$ cat config.mk
export PLATFORM = ihp-sg13g2
export DESIGN_NAME = axis_meas_streamer
export DESIGN_NICKNAME = d
export VERILOG_FILES = /design/src/rtl/axis_meas_streamer.sv
export SDC_FILE = /design/constraint.sdc
export NUM_CORES = 1
export LEC_CHECK = 0
export BUFFER_PORTS_ARGS = -buffer_cell sg13g2_buf_2
export CELL_PAD_IN_SITES_DETAIL_PLACEMENT = 1
export CELL_PAD_IN_SITES_GLOBAL_PLACEMENT = 2
export CORE_MARGIN = 25
export CORE_UTILIZATION = 45
export DETAILED_ROUTE_END_ITERATION = 6
export PLACE_DENSITY_LB_ADDON = 0.3
export SLEW_MARGIN = 20
export SYNTH_ARGS = -nofsm -noshare
export SYNTH_HDL_FRONTEND = slang
export SYNTH_SLANG_ARGS = --single-unit
$ cat constraint.sdc
create_clock -name clk -period 3.2 [get_ports clk]
set_clock_uncertainty 0.05 [all_clocks]
set_input_delay 0.64 -clock clk [delete_from_list [all_inputs] [get_ports clk]]
set_output_delay 0.64 -clock clk [all_outputs]
set_load 0.1 [all_outputs]
$ cat src/rtl/axis_meas_streamer.sv
// AXI-Stream master: queues raw-sample and block-mean requests, emits tagged beats.
// Optional header beat with a sequence number when AXIS_STREAMER_HEADER_EN is defined.
module axis_meas_streamer #(
  parameter int DATA_W     = 32,
  parameter int FIFO_DEPTH = 8,
  parameter int MEAN_LOG2  = 3,
  parameter int DROP_W     = 16
) (
  input  logic                          clk,
  input  logic                          rst,
  input  logic [DATA_W-1:0]             data_in,
  input  logic                          data_valid,
  input  logic                          send_packet,
  input  logic                          send_mean,
  output logic [DATA_W-1:0]             m_axis_tdata,
  output logic                          m_axis_tvalid,
  input  logic                          m_axis_tready,
  output logic                          m_axis_tlast,
  output logic                          m_axis_tuser,
  output logic [DATA_W-1:0]             mean_out,
  output logic                          mean_valid,
  output logic [$clog2(FIFO_DEPTH):0]   fifo_level,
  output logic [DROP_W-1:0]             drop_cnt
);
  localparam int AW    = $clog2(FIFO_DEPTH);
  localparam int LW    = AW + 1;
  localparam int ACC_W = DATA_W + MEAN_LOG2;
  localparam int CNT_W = (MEAN_LOG2 > 0) ? MEAN_LOG2 : 1;

`ifdef AXIS_STREAMER_HEADER_EN
  typedef enum logic [1:0] {IDLE, HDR, DATA} state_t;
`else
  typedef enum logic [1:0] {IDLE, DATA} state_t;
`endif

  state_t              state, state_nxt;
  logic [ACC_W-1:0]    acc, acc_sum;
  logic [CNT_W-1:0]    smp_cnt;
  logic [DATA_W:0]     mem [FIFO_DEPTH];
  logic [AW-1:0]       wr_ptr, rd_ptr;
  logic                full, empty, space, pop;
  logic                wr_en, drop, mean_pend, mean_pend_nxt;
  logic [DATA_W:0]     wr_dat;
  logic [DATA_W-1:0]   out_dat;
  logic                out_user;

  // Block mean: the last sample of a block is folded in on the same edge it arrives.
  assign acc_sum = acc + ACC_W'(data_in);

  always_ff @(posedge clk) begin
    if (rst) begin
      acc        <= '0;
      smp_cnt    <= '0;
      mean_out   <= '0;
      mean_valid <= 1'b0;
    end else if (data_valid) begin
      if (smp_cnt == CNT_W'((1 << MEAN_LOG2) - 1)) begin
        mean_out   <= DATA_W'(acc_sum >> MEAN_LOG2);
        acc        <= '0;
        smp_cnt    <= '0;
        mean_valid <= 1'b1;
      end else begin
        acc     <= acc_sum;
        smp_cnt <= smp_cnt + 1'b1;
      end
    end
  end

  assign full  = (fifo_level == LW'(FIFO_DEPTH));
  assign empty = (fifo_level == '0);
  assign space = !full || pop;

  // Raw requests take priority; a displaced mean request parks in mean_pend.
  always_comb begin
    wr_en         = 1'b0;
    wr_dat        = '0;
    drop          = 1'b0;
    mean_pend_nxt = mean_pend;
    if (send_packet) begin
      if (space) begin
        wr_en  = 1'b1;
        wr_dat = {1'b0, data_in};
      end else begin
        drop = 1'b1;
      end
      if (send_mean) mean_pend_nxt = 1'b1;
    end else if (mean_pend || send_mean) begin
      if (space) begin
        wr_en         = 1'b1;
        wr_dat        = {1'b1, mean_out};
        mean_pend_nxt = 1'b0;
      end else if (!mean_pend) begin
        drop = 1'b1;
      end
    end
  end

  always_ff @(posedge clk) begin
    if (wr_en) mem[wr_ptr] <= wr_dat;
  end

  always_ff @(posedge clk) begin
    if (rst) begin
      wr_ptr     <= '0;
      rd_ptr     <= '0;
      fifo_level <= '0;
      mean_pend  <= 1'b0;
      drop_cnt   <= '0;
    end else begin
      mean_pend <= mean_pend_nxt;
      if (wr_en) wr_ptr <= wr_ptr + 1'b1;
      if (pop)   rd_ptr <= rd_ptr + 1'b1;
      case ({wr_en, pop})
        2'b10:   fifo_level <= fifo_level + 1'b1;
        2'b01:   fifo_level <= fifo_level - 1'b1;
        default: fifo_level <= fifo_level;
      endcase
      if (drop && (drop_cnt != '1)) drop_cnt <= drop_cnt + 1'b1;
    end
  end

  always_ff @(posedge clk) begin
    if (rst) state <= IDLE;
    else     state <= state_nxt;
  end

  always_comb begin
    state_nxt = state;
    pop       = 1'b0;
    case (state)
      IDLE: if (!empty) begin
        pop = 1'b1;
`ifdef AXIS_STREAMER_HEADER_EN
        state_nxt = HDR;
`else
        state_nxt = DATA;
`endif
      end
`ifdef AXIS_STREAMER_HEADER_EN
      HDR:  if (m_axis_tready) state_nxt = DATA;
`endif
      DATA: if (m_axis_tready) state_nxt = IDLE;
      default: state_nxt = IDLE;
    endcase
  end

  always_ff @(posedge clk) begin
    if (rst) begin
      out_dat  <= '0;
      out_user <= 1'b0;
    end else if (pop) begin
      {out_user, out_dat} <= mem[rd_ptr];
    end
  end

  assign m_axis_tvalid = (state != IDLE);
  assign m_axis_tlast  = (state == DATA);
  assign m_axis_tuser  = out_user;

`ifdef AXIS_STREAMER_HEADER_EN
  logic [15:0]       seq;
  logic [DATA_W-1:0] hdr_word;

  always_ff @(posedge clk) begin
    if (rst)                                seq <= '0;
    else if (state == DATA && m_axis_tready) seq <= seq + 1'b1;
  end

  always_comb begin
    hdr_word        = '0;
    hdr_word[31:24] = 8'hA5;
    hdr_word[16]    = out_user;
    hdr_word[15:0]  = seq;
  end

  assign m_axis_tdata = (state == HDR) ? hdr_word : out_dat;
`else
  assign m_axis_tdata = out_dat;
`endif

endmodule

==> flow_metrics.env, run 1 <==
export IMPL_min_path_type="reg -> reg"
export IMPL_area_delta_synth_final_pct=16.8
export IMPL_fin_util=0.534
export IMPL_intPower_w=0.0128
export IMPL_avgRoutedWirePerCell_microns=29.5
export IMPL_timing_final_crit_period_ns=2.37
export IMPL_grt_first_pass_wirelength_microns=123000
export IMPL_crit_required_ns=3.31
export IMPL_vias_per_cell=5.92
export IMPL_syn_inst=2171
export IMPL_final_antenna_net_count=0
export IMPL_clkSinkCount=396
export IMPL_worst_pin_slew_ns=0.613
export IMPL_ff_latch_area_sq_um=19400
export IMPL_dp_hpwl_microns=62700
export IMPL_clock_latency_ns=0.29
export IMPL_path_clk_slew_ns=0.03
export IMPL_fillCellCount=5320
export IMPL_drive_above_1_share=0.0770
export IMPL_final_cell_mix="dfrbpq_1 (396), tiehi (396), nand2_1 (389)"
export IMPL_cp_cell_sequence="buf_2 -> nor2_2 -> or2_1 -> a221oi_1 -> o21ai_1 -> nand2_1 -> o21ai_1 -> nand3b_1 -> a21o_1 -> xnor2_1 -> a21oi_1"
export IMPL_clockBufferDepth=3
export IMPL_cts_buffers=59
export IMPL_multi_input_area_sq_um=15300
export IMPL_io_buffers=125
export IMPL_seq_area_frac_synth=0.523
export IMPL_power_total_w=0.0168
export IMPL_first_iter_violations=692
export IMPL_path_max_fanout=8
export IMPL_arrival_ns=2.48
export IMPL_die_h_microns=337
export IMPL_worstSetupStartpointType="input pin"
export IMPL_syn_area_sq_um=37100
export IMPL_path_class="in -> reg"
export IMPL_leakagePower_nw=2350
export IMPL_cts_root_buf="buf_16"
export IMPL_h_tree_depth=3
export IMPL_synth_avg_cell_area_sq_um=17.1
export IMPL_start_util=0.457
export IMPL_finalSetupViolCount=0
export IMPL_drc=0
export IMPL_post_cts_resized=0
export IMPL_critPathSlowestCell="o21ai_1"
export IMPL_coreArea_sq_um=81100
export IMPL_power_switching_w=0.00405
export IMPL_ys_warn_count=1
export IMPL_die_x_microns=337
export IMPL_power_frac_clock=0.266
export IMPL_cpPeakStageDelay_ns=0.27
export IMPL_dpl_instance_area_sq_um=40300
export IMPL_critPathMostFrequentCell="o21ai_1"
export IMPL_vdd_drop_max_mv=6.88
export IMPL_via_count=15900
export IMPL_overflow=0
export IMPL_hold_buffers=0
export IMPL_taps=0
export IMPL_hold_path_depth=2
export IMPL_outcome="finished clean"
export IMPL_post_route_period_util=0.740
export IMPL_finalHoldViolCount=0
export IMPL_grt_pass1_vias=17200
export IMPL_swShare=0.241
export IMPL_netlist_cell_type_count=40
export IMPL_drv_fanout=0
export IMPL_cts_setup_buffers=0
export IMPL_cts_tree="built"
export IMPL_routed_wl_microns=79300
export IMPL_comb_power_share=0.213
export IMPL_dr_pass1_iters=5
export IMPL_cap_violations=0
export IMPL_reg2reg_depth=8
export IMPL_globalplace_congestion=0.496
export IMPL_grt_total_usage=0.0912
export IMPL_die_area_sq_um=114000
export IMPL_num_io_pins=126
export IMPL_seq_power_share=0.521
export IMPL_max_freq_mhz=422
export IMPL_grt_max_degree=9
export IMPL_tns_ns=0
export IMPL_antenna_found_initial=0
export IMPL_slew_violations=0
export IMPL_nets=2722
export IMPL_antennaDiodeCount=0
export IMPL_synth_seq_cells=396
export IMPL_endpoint_kind="flop"
export IMPL_fin_area_sq_um=43300
export IMPL_rsz0062_at_grt="no"
export IMPL_max_slew_margin=0.756
export IMPL_p_per_area_nw_per_um2=388
export IMPL_row_count=75
cell type report:
cell class                 count  share of cell area
sequential                   396               0.448
multi-input combinational   1474               0.353
clock buffer                  65              0.0681
tie                          396              0.0664
timing repair buffer         324              0.0596
inverter                      33             0.00423
clock inverter                 1            0.000251
Yosys cell counts (all sizes together):
cell type	count	area [sq um]
dfrbpq	396	19400
nand2	390	2830
o21ai	365	3310
buf	267	2170
nor2	148	1090
a21oi	99	909
mux4	66	2510
a22oi	57	618
xor2	47	682
nor2b	46	421
xnor2	45	653
nor3	37	350
inv	33	183
and2	32	290
nand3	32	290
a21o	18	229
nand4	16	174
or2	16	145
a221oi	13	189
nand3b	9	114
nor4	9	109
or3	9	114
nand2b	6	54.4
and3	5	63.5
and4	4	59.9
or4	3	43.5
mux2	2	36.3
tiehi	1	7.26
stage by stage:
step / hold slack, ns / cells / setup WS [ns]
2_1_floorplan: 0.212 / 2566 / 0.789
3_3_place_gp: 0.221 / 2623 / 0.579
3_5_place_dp: 0.227 / 2623 / 0.574
4_1_cts: 0.234 / 2689 / 0.895
5_1_grt: 0.243 / 2689 / 0.700
6_report: 0.231 / 2689 / 0.831
critical path, delay by kind of cell:
family | cells | cell delay (ns)
simple gates | 4 | 0.70
compound gates | 5 | 0.94
buf+inv | 1 | 0.10
xor+xnor | 1 | 0.11
power groups by stage:
stage | logic (W) | registers (W) | clock network [W]
after detailed placement | 0.00360 | 0.00883 | 0
after global routing | 0.00397 | 0.00887 | 0.00470
final | 0.00359 | 0.00876 | 0.00446
after global placement | 0.00350 | 0.00878 | 0
after CTS | 0.00362 | 0.00878 | 0.00452
after floorplan | 0.00247 | 0.00909 | 0
cell families (layout without fill, tap and decap cells):
group                  Yosys count  in the layout  share of synthesized area
flip-flops                     396            396                      0.523
XOR/XNOR                        92             92                     0.0360
multiplexers                    68             68                     0.0688
AND/OR/NAND/NOR                762            762                      0.166
buffers and inverters          300            423                     0.0636
AO/OA/AOI/OAI                  552            552                      0.142
other                            1            396                   0.000196
registers in the layout, summed over array words and instances, names as in the netlist:
name	cells
state	1
drop_cnt	16
rd_ptr	3
mem	264
m_axis_tuser	1
m_axis_tdata	32
acc	35
smp_cnt	3
mean_valid	1
wr_ptr	3
mean_pend	1
fifo_level	4
mean_out	32
per-layer routing:
metal / track usage / routed length, microns
Metal2: 0.230 / 44000
Metal3: 0.143 / 34200
Metal4: 0.00113 / 1070
Metal5: 0 / 0
path summary, 6_finish.rpt:
check	from	end	slack, ns
hold / removal	mem[7][17]	mem[7][17]	0.23
setup reg to reg	fifo_level[0]	mem[4][26]	1.04
setup / recovery	data_in[15]	mean_out[25]	0.83
hold reg to reg	mem[7][17]	mem[7][17]	0.23
No activity file was read; power rests on OpenSTA's default activity.
==> run 2: changes to the inputs <==
--- a/config.mk
+++ b/config.mk
@@ -9,7 +9,7 @@
 export CELL_PAD_IN_SITES_DETAIL_PLACEMENT = 1
 export CELL_PAD_IN_SITES_GLOBAL_PLACEMENT = 2
 export CORE_MARGIN = 25
-export CORE_UTILIZATION = 45
+export CORE_UTILIZATION = 42
 export DETAILED_ROUTE_END_ITERATION = 6
 export PLACE_DENSITY_LB_ADDON = 0.3
 export SLEW_MARGIN = 20
==> constraint.sdc (replaced) <==
create_clock -name clk -period 2.3 [get_ports clk]
set_clock_uncertainty 0.05 [all_clocks]
set_input_delay 0.46 -clock clk [delete_from_list [all_inputs] [get_ports clk]]
set_output_delay 0.46 -clock clk [all_outputs]
set_load 0.1 [all_outputs]
==> run 2 against run 1 <==
Register-to-register slack got worse by 0.82 ns. Highest routed layer unchanged. Worst hold slack barely moved. Setup slack got worse by 0.61 ns. Combinational power rose by 43%. Critical endpoint is now mean_out[24]. Sequential power rose by 39%.
==> flow_metrics.env, run 2 (synthesis gave the netlist of run 1 again) <==
export IMPL_finalHoldViolCount=0
export IMPL_overflow=0
export IMPL_arrival_ns=2.18
export IMPL_hold_path_depth=2
export IMPL_worstHoldStart="mem[4][0]"
export IMPL_path_class="reg -> reg"
export IMPL_dr_pass1_iters=5
export IMPL_drc=0
export IMPL_r2r_slack_ns=0.22
export IMPL_metal2Wirelength_microns=44800
export IMPL_die_h_microns=347
export IMPL_grt_max_degree=9
export IMPL_die_area_sq_um=120000
export IMPL_rsz0062_at_grt="no"
export IMPL_rr_endpoint="mean_out[24]"
export IMPL_power_total_w=0.0236
export IMPL_post_route_period_util=0.903
export IMPL_min_path_type="reg -> reg"
export IMPL_dpl_instance_area_sq_um=41200
export IMPL_cts_root_buf="buf_16"
export IMPL_taps=0
export IMPL_max_freq_mhz=481
export IMPL_drive_above_1_share=0.0925
export IMPL_largest_reg_flops=264
export IMPL_final_antenna_net_count=0
export IMPL_die_x_microns=347
export IMPL_p_per_area_nw_per_um2=534
export IMPL_post_cts_resized=0
export IMPL_globalplace_congestion=0.489
export IMPL_cts_setup_buffers=0
export IMPL_largest_registers="mem: 264 flops, acc: 35 flops"
export IMPL_regMostFlops="mem"
export IMPL_antennaDiodeCount=0
export IMPL_hold_path_end="mem[4][0]"
export IMPL_fin_area_sq_um=44100
export IMPL_crit_required_ns=2.40
export IMPL_grt_first_pass_wirelength_microns=124000
export IMPL_path_clk_slew_ns=0.03
export IMPL_cap_violations=0
export IMPL_grt_total_usage=0.0864
export IMPL_dp_hpwl_microns=63900
export IMPL_timing_final_crit_period_ns=2.08
export IMPL_worst_pin_slew_ns=0.604
export IMPL_slew_violations=0
export IMPL_nets=2800
export IMPL_path_max_fanout=5
export IMPL_endpoint_kind="flop"
export IMPL_reg2reg_depth=14
export IMPL_via_count=16100
export IMPL_hold_buffers=0
export IMPL_cts_tree="built"
export IMPL_outcome="finished clean"
export IMPL_r2r_start="acc[15]"
export IMPL_drv_fanout=0
export IMPL_clock_latency_ns=0.30
export IMPL_clkSinkCount=396
export IMPL_vdd_drop_max_mv=9.58
export IMPL_h_tree_depth=3
export IMPL_num_io_pins=126
export IMPL_dr_wl_metal3_microns=35200
export IMPL_clockBufferDepth=3
export IMPL_start_util=0.424
export IMPL_cts_buffers=59
export IMPL_row_count=78
export IMPL_io_buffers=125
export IMPL_avgRoutedWirePerCell_microns=29.2
export IMPL_antenna_found_initial=0
export IMPL_leakagePower_nw=2700
export IMPL_finalSetupViolCount=0
export IMPL_area_delta_synth_final_pct=19.1
export IMPL_grt_pass1_vias=17200
export IMPL_coreArea_sq_um=87300
export IMPL_worstSetupStartpointType="flop"
export IMPL_max_slew_margin=0.759
export IMPL_tns_ns=0
export IMPL_fin_util=0.505
export IMPL_final_cell_mix="dfrbpq_1 (396), tiehi (396), nand2_1 (389)"
export IMPL_vias_per_cell=5.81
export IMPL_first_iter_violations=739
export IMPL_wl_metal4_microns=929
export IMPL_routed_wl_microns=80900
-- run 2: routing by layer --
layer | up-vias | track usage | share of wire
Metal5 | - | 0 | 0
Metal4 | 0 | 0.000139 | 0.011
Metal3 | 143 | 0.139 | 0.43
Metal2 | 7389 | 0.214 | 0.55
Metal1 | 8545 | - | -
-- run 2: cell type report --
type | instances | area, sq um
inverter | 33 | 183
sequential | 396 | 19400
multi-input combinational | 1474 | 15300
clock inverter | 1 | 10.9
fill | 5788 | 43200
clock buffer | 65 | 2950
timing repair buffer | 402 | 3410
tie | 396 | 2870
-- run 2: critical path: stages, from the launching register on --
cell and delay [ns]:
dfrbpq_1 0.22, buf_1 0.14, a22oi_1 0.12, or2_1 0.12, a221oi_1 0.10, o21ai_1 0.16, buf_2 0.14, nand2_1 0.10
o21ai_1 0.15, buf_2 0.13, nand3b_1 0.11, buf_1 0.11, xnor2_1 0.10, and2_1 0.08, nor3_1 0.09
-- run 2: worst max path at each step --
stage	startpoint	to	slack, ns	cells past startpoint
2_1_floorplan	data_in[1]	mean_out[30]	0.07	15
3_3_place_gp	data_in[16]	mean_out[26]	0.03	12
3_5_place_dp	data_in[1]	mean_out[15]	0.03	13
4_1_cts	fifo_level[0]	drop_cnt[12]	0.25	9
5_1_grt	acc[15]	acc[31]	0.05	13
6_report	acc[15]	mean_out[24]	0.22	14
-- run 2: stage by stage --
stage,std cells,hold WS (ns),setup slack [ns]
2_1_floorplan,2566,0.212,0.0687
3_3_place_gp,2701,0.221,0.0261
3_5_place_dp,2701,0.226,0.0318
4_1_cts,2767,0.233,0.250
5_1_grt,2767,0.243,0.0495
6_report,2767,0.231,0.223
-- run 2: where the power goes --
part / switching [W] / internal [W] / total, W
clock: 0.00213 / 0.00411 / 0.00624
combinational: 0.00296 / 0.00216 / 0.00513
sequential: 0.000631 / 0.0116 / 0.0122
total: 0.00573 / 0.0178 / 0.0236
==> run 3: changes to the inputs <==
--- a/config.mk
+++ b/config.mk
@@ -6,12 +6,14 @@
 export NUM_CORES = 1
 export LEC_CHECK = 0
 export BUFFER_PORTS_ARGS = -buffer_cell sg13g2_buf_2
+export CAP_MARGIN = 30
 export CELL_PAD_IN_SITES_DETAIL_PLACEMENT = 1
 export CELL_PAD_IN_SITES_GLOBAL_PLACEMENT = 2
 export CORE_MARGIN = 25
-export CORE_UTILIZATION = 42
+export CORE_UTILIZATION = 45
 export DETAILED_ROUTE_END_ITERATION = 6
 export PLACE_DENSITY_LB_ADDON = 0.3
+export RECOVER_POWER = 100
 export SLEW_MARGIN = 20
 export SYNTH_ARGS = -nofsm -noshare
 export SYNTH_HDL_FRONTEND = slang
==> constraint.sdc (replaced) <==
create_clock -name clk -period 2.4 [get_ports clk]
set_clock_uncertainty 0.05 [all_clocks]
set_input_delay 0.48 -clock clk [delete_from_list [all_inputs] [get_ports clk]]
set_output_delay 0.48 -clock clk [all_outputs]
set_load 0.1 [all_outputs]
==> run 3 against run 2 <==
Setup slack worse by 0.015 ns. Wire length down 0.25%. Global-route usage up 0.57 points. First-iteration DRC count up 7.7%. Via count up 0.43%. Sequential share of layout area up 0.75 points. Largest power group unchanged.
==> flow_metrics.env, run 3 (synthesis gave the netlist of run 1 again) <==
export IMPL_h_tree_depth=3
export IMPL_worstSetupStartpointType="input pin"
export IMPL_cts_root_buf="buf_16"
export IMPL_arrival_ns=2.29
export IMPL_leakagePower_nw=2340
export IMPL_rsz0062_at_grt="no"
export IMPL_grt_max_degree=9
export IMPL_start_util=0.457
export IMPL_area_delta_synth_final_pct=17.0
export IMPL_die_x_microns=337
export IMPL_fin_area_sq_um=43400
export IMPL_placedCellCount=2652
export IMPL_grt_total_usage=0.0921
export IMPL_largest_registers="mem: 264 flops, acc: 35 flops"
export IMPL_dpl_instance_area_sq_um=40700
export IMPL_path_clk_slew_ns=0.02
export IMPL_dr_wl_metal3_microns=34500
export IMPL_cp_cell_sequence="buf_1 -> nand2_1 -> o21ai_1 -> buf_1 -> a221oi_1 -> or3_1 -> a21oi_2 -> o21ai_1 -> buf_1 -> a21oi_1 -> o21ai_1 -> xnor2_1 -> a21oi_1"
export IMPL_antenna_found_initial=0
export IMPL_overflow=0
export IMPL_globalplace_congestion=0.499
export IMPL_dr_pass1_iters=4
export IMPL_clkSinkCount=396
export IMPL_drv_fanout=0
export IMPL_vdd_drop_max_mv=10.4
export IMPL_dp_hpwl_microns=63400
export IMPL_path_buf_inv=3
export IMPL_metal2Wirelength_microns=44900
export IMPL_via_count=16100
export IMPL_min_path_type="reg -> reg"
export IMPL_crit_required_ns=2.50
export IMPL_die_area_sq_um=114000
export IMPL_endpoint_kind="flop"
export IMPL_hold_buffers=0
export IMPL_vias_per_cell=5.94
export IMPL_slew_violations=0
export IMPL_routed_wl_microns=80700
export IMPL_timing_final_crit_period_ns=2.19
export IMPL_coreArea_sq_um=81100
export IMPL_die_h_microns=337
export IMPL_r2r_slack_ns=0.26
export IMPL_path_class="in -> reg"
export IMPL_row_count=75
export IMPL_final_antenna_net_count=0
export IMPL_path_max_fanout=5
export IMPL_nets=2751
export IMPL_clock_latency_ns=0.29
export IMPL_regMostFlops="mem"
export IMPL_clockBufferDepth=3
export IMPL_max_slew_margin=0.749
export IMPL_critPathSlowestCell="o21ai_1"
export IMPL_finalSetupViolCount=0
export IMPL_grt_pass1_vias=16900
export IMPL_cpPeakStageDelay_ns=0.21
export IMPL_grt_first_pass_wirelength_microns=123000
export IMPL_post_cts_resized=0
export IMPL_largest_reg_flops=264
export IMPL_post_route_period_util=0.913
export IMPL_outcome="finished clean"
export IMPL_drc=0
export IMPL_tns_ns=0
export IMPL_final_cells=2718
export IMPL_io_buffers=125
export IMPL_avgRoutedWirePerCell_microns=29.7
export IMPL_drive_above_1_share=0.0453
export IMPL_hold_worst_slack_ns=0.229
export IMPL_p_per_area_nw_per_um2=518
export IMPL_worst_pin_slew_ns=0.629
export IMPL_final_cell_mix="dfrbpq_1 (396), tiehi (396), nand2_1 (389)"
export IMPL_cts_tree="built"
export IMPL_wl_metal4_microns=1250
export IMPL_cts_buffers=59
export IMPL_critical_path_top_delay_family="compound AO/OA/AOI/OAI gates"
export IMPL_finalHoldViolCount=0
export IMPL_cap_violations=0
export IMPL_antennaDiodeCount=0
export IMPL_num_io_pins=126
export IMPL_taps=0
export IMPL_first_iter_violations=796
export IMPL_max_freq_mhz=456
export IMPL_cts_setup_buffers=0
==> run 3: changes by cell type in the layout (fill, tap and decap cells not counted), sizes merged <==
cell / previous run / this run
buf: 467 / 418
==> run 3: layout make-up <==
cell class | instances | area [sq um]
clock buffers | 65 | 2950
clock inverters | 1 | 10.9
fillers | 5349 | 37700
inverters | 33 | 183
multi-input cells | 1474 | 15300
flip-flops and latches | 396 | 19400
tie cells | 396 | 2870
repair buffers | 353 | 2680
==> run 3: path summary, 6_finish.rpt <==
kind	from	end	cells after the start
min	mem[1][3]	mem[1][3]	2
max reg2reg	fifo_level[0]	drop_cnt[12]	9
min reg2reg	mem[1][3]	mem[1][3]	2
max	data_in[0]	mean_out[31]	13
==> run 3: report_power, final <==
part	internal, W	total, W	switching (W)
logic	0.00196	0.00481	0.00284
clock network	0.00394	0.00597	0.00203
registers	0.0111	0.0117	0.000595
==> run 3: worst register-to-register path, stage by stage, from the launching register on <==
cell and delay [ns]:
dfrbpq_1 0.24, nor3_1 0.23, and3_1 0.31, nor2b_1 0.23, and2_1 0.16, nor2b_1 0.19, and4_1 0.28, nand4_1 0.16
xor2_1 0.13, nor2_1 0.06
==> run 3: through the flow <==
stage	util	setup slack [ns]	total power, W
2_1_floorplan	-	0.149	0.0154
3_3_place_gp	0.501	0.0286	0.0164
3_5_place_dp	0.501	0.0103	0.0166
4_1_cts	0.538	0.268	0.0226
5_1_grt	0.535	0.0623	0.0234
6_report	0.535	0.208	0.0225
==> run 3: layer usage <==
metal | GRT usage | part of all wire | vias to the layer above
Metal1 | - | - | 8455
Metal2 | 0.235 | 0.56 | 7474
Metal3 | 0.143 | 0.43 | 213
Metal4 | 0 | 0.015 | 4
Metal5 | 0 | 0.00035 | -
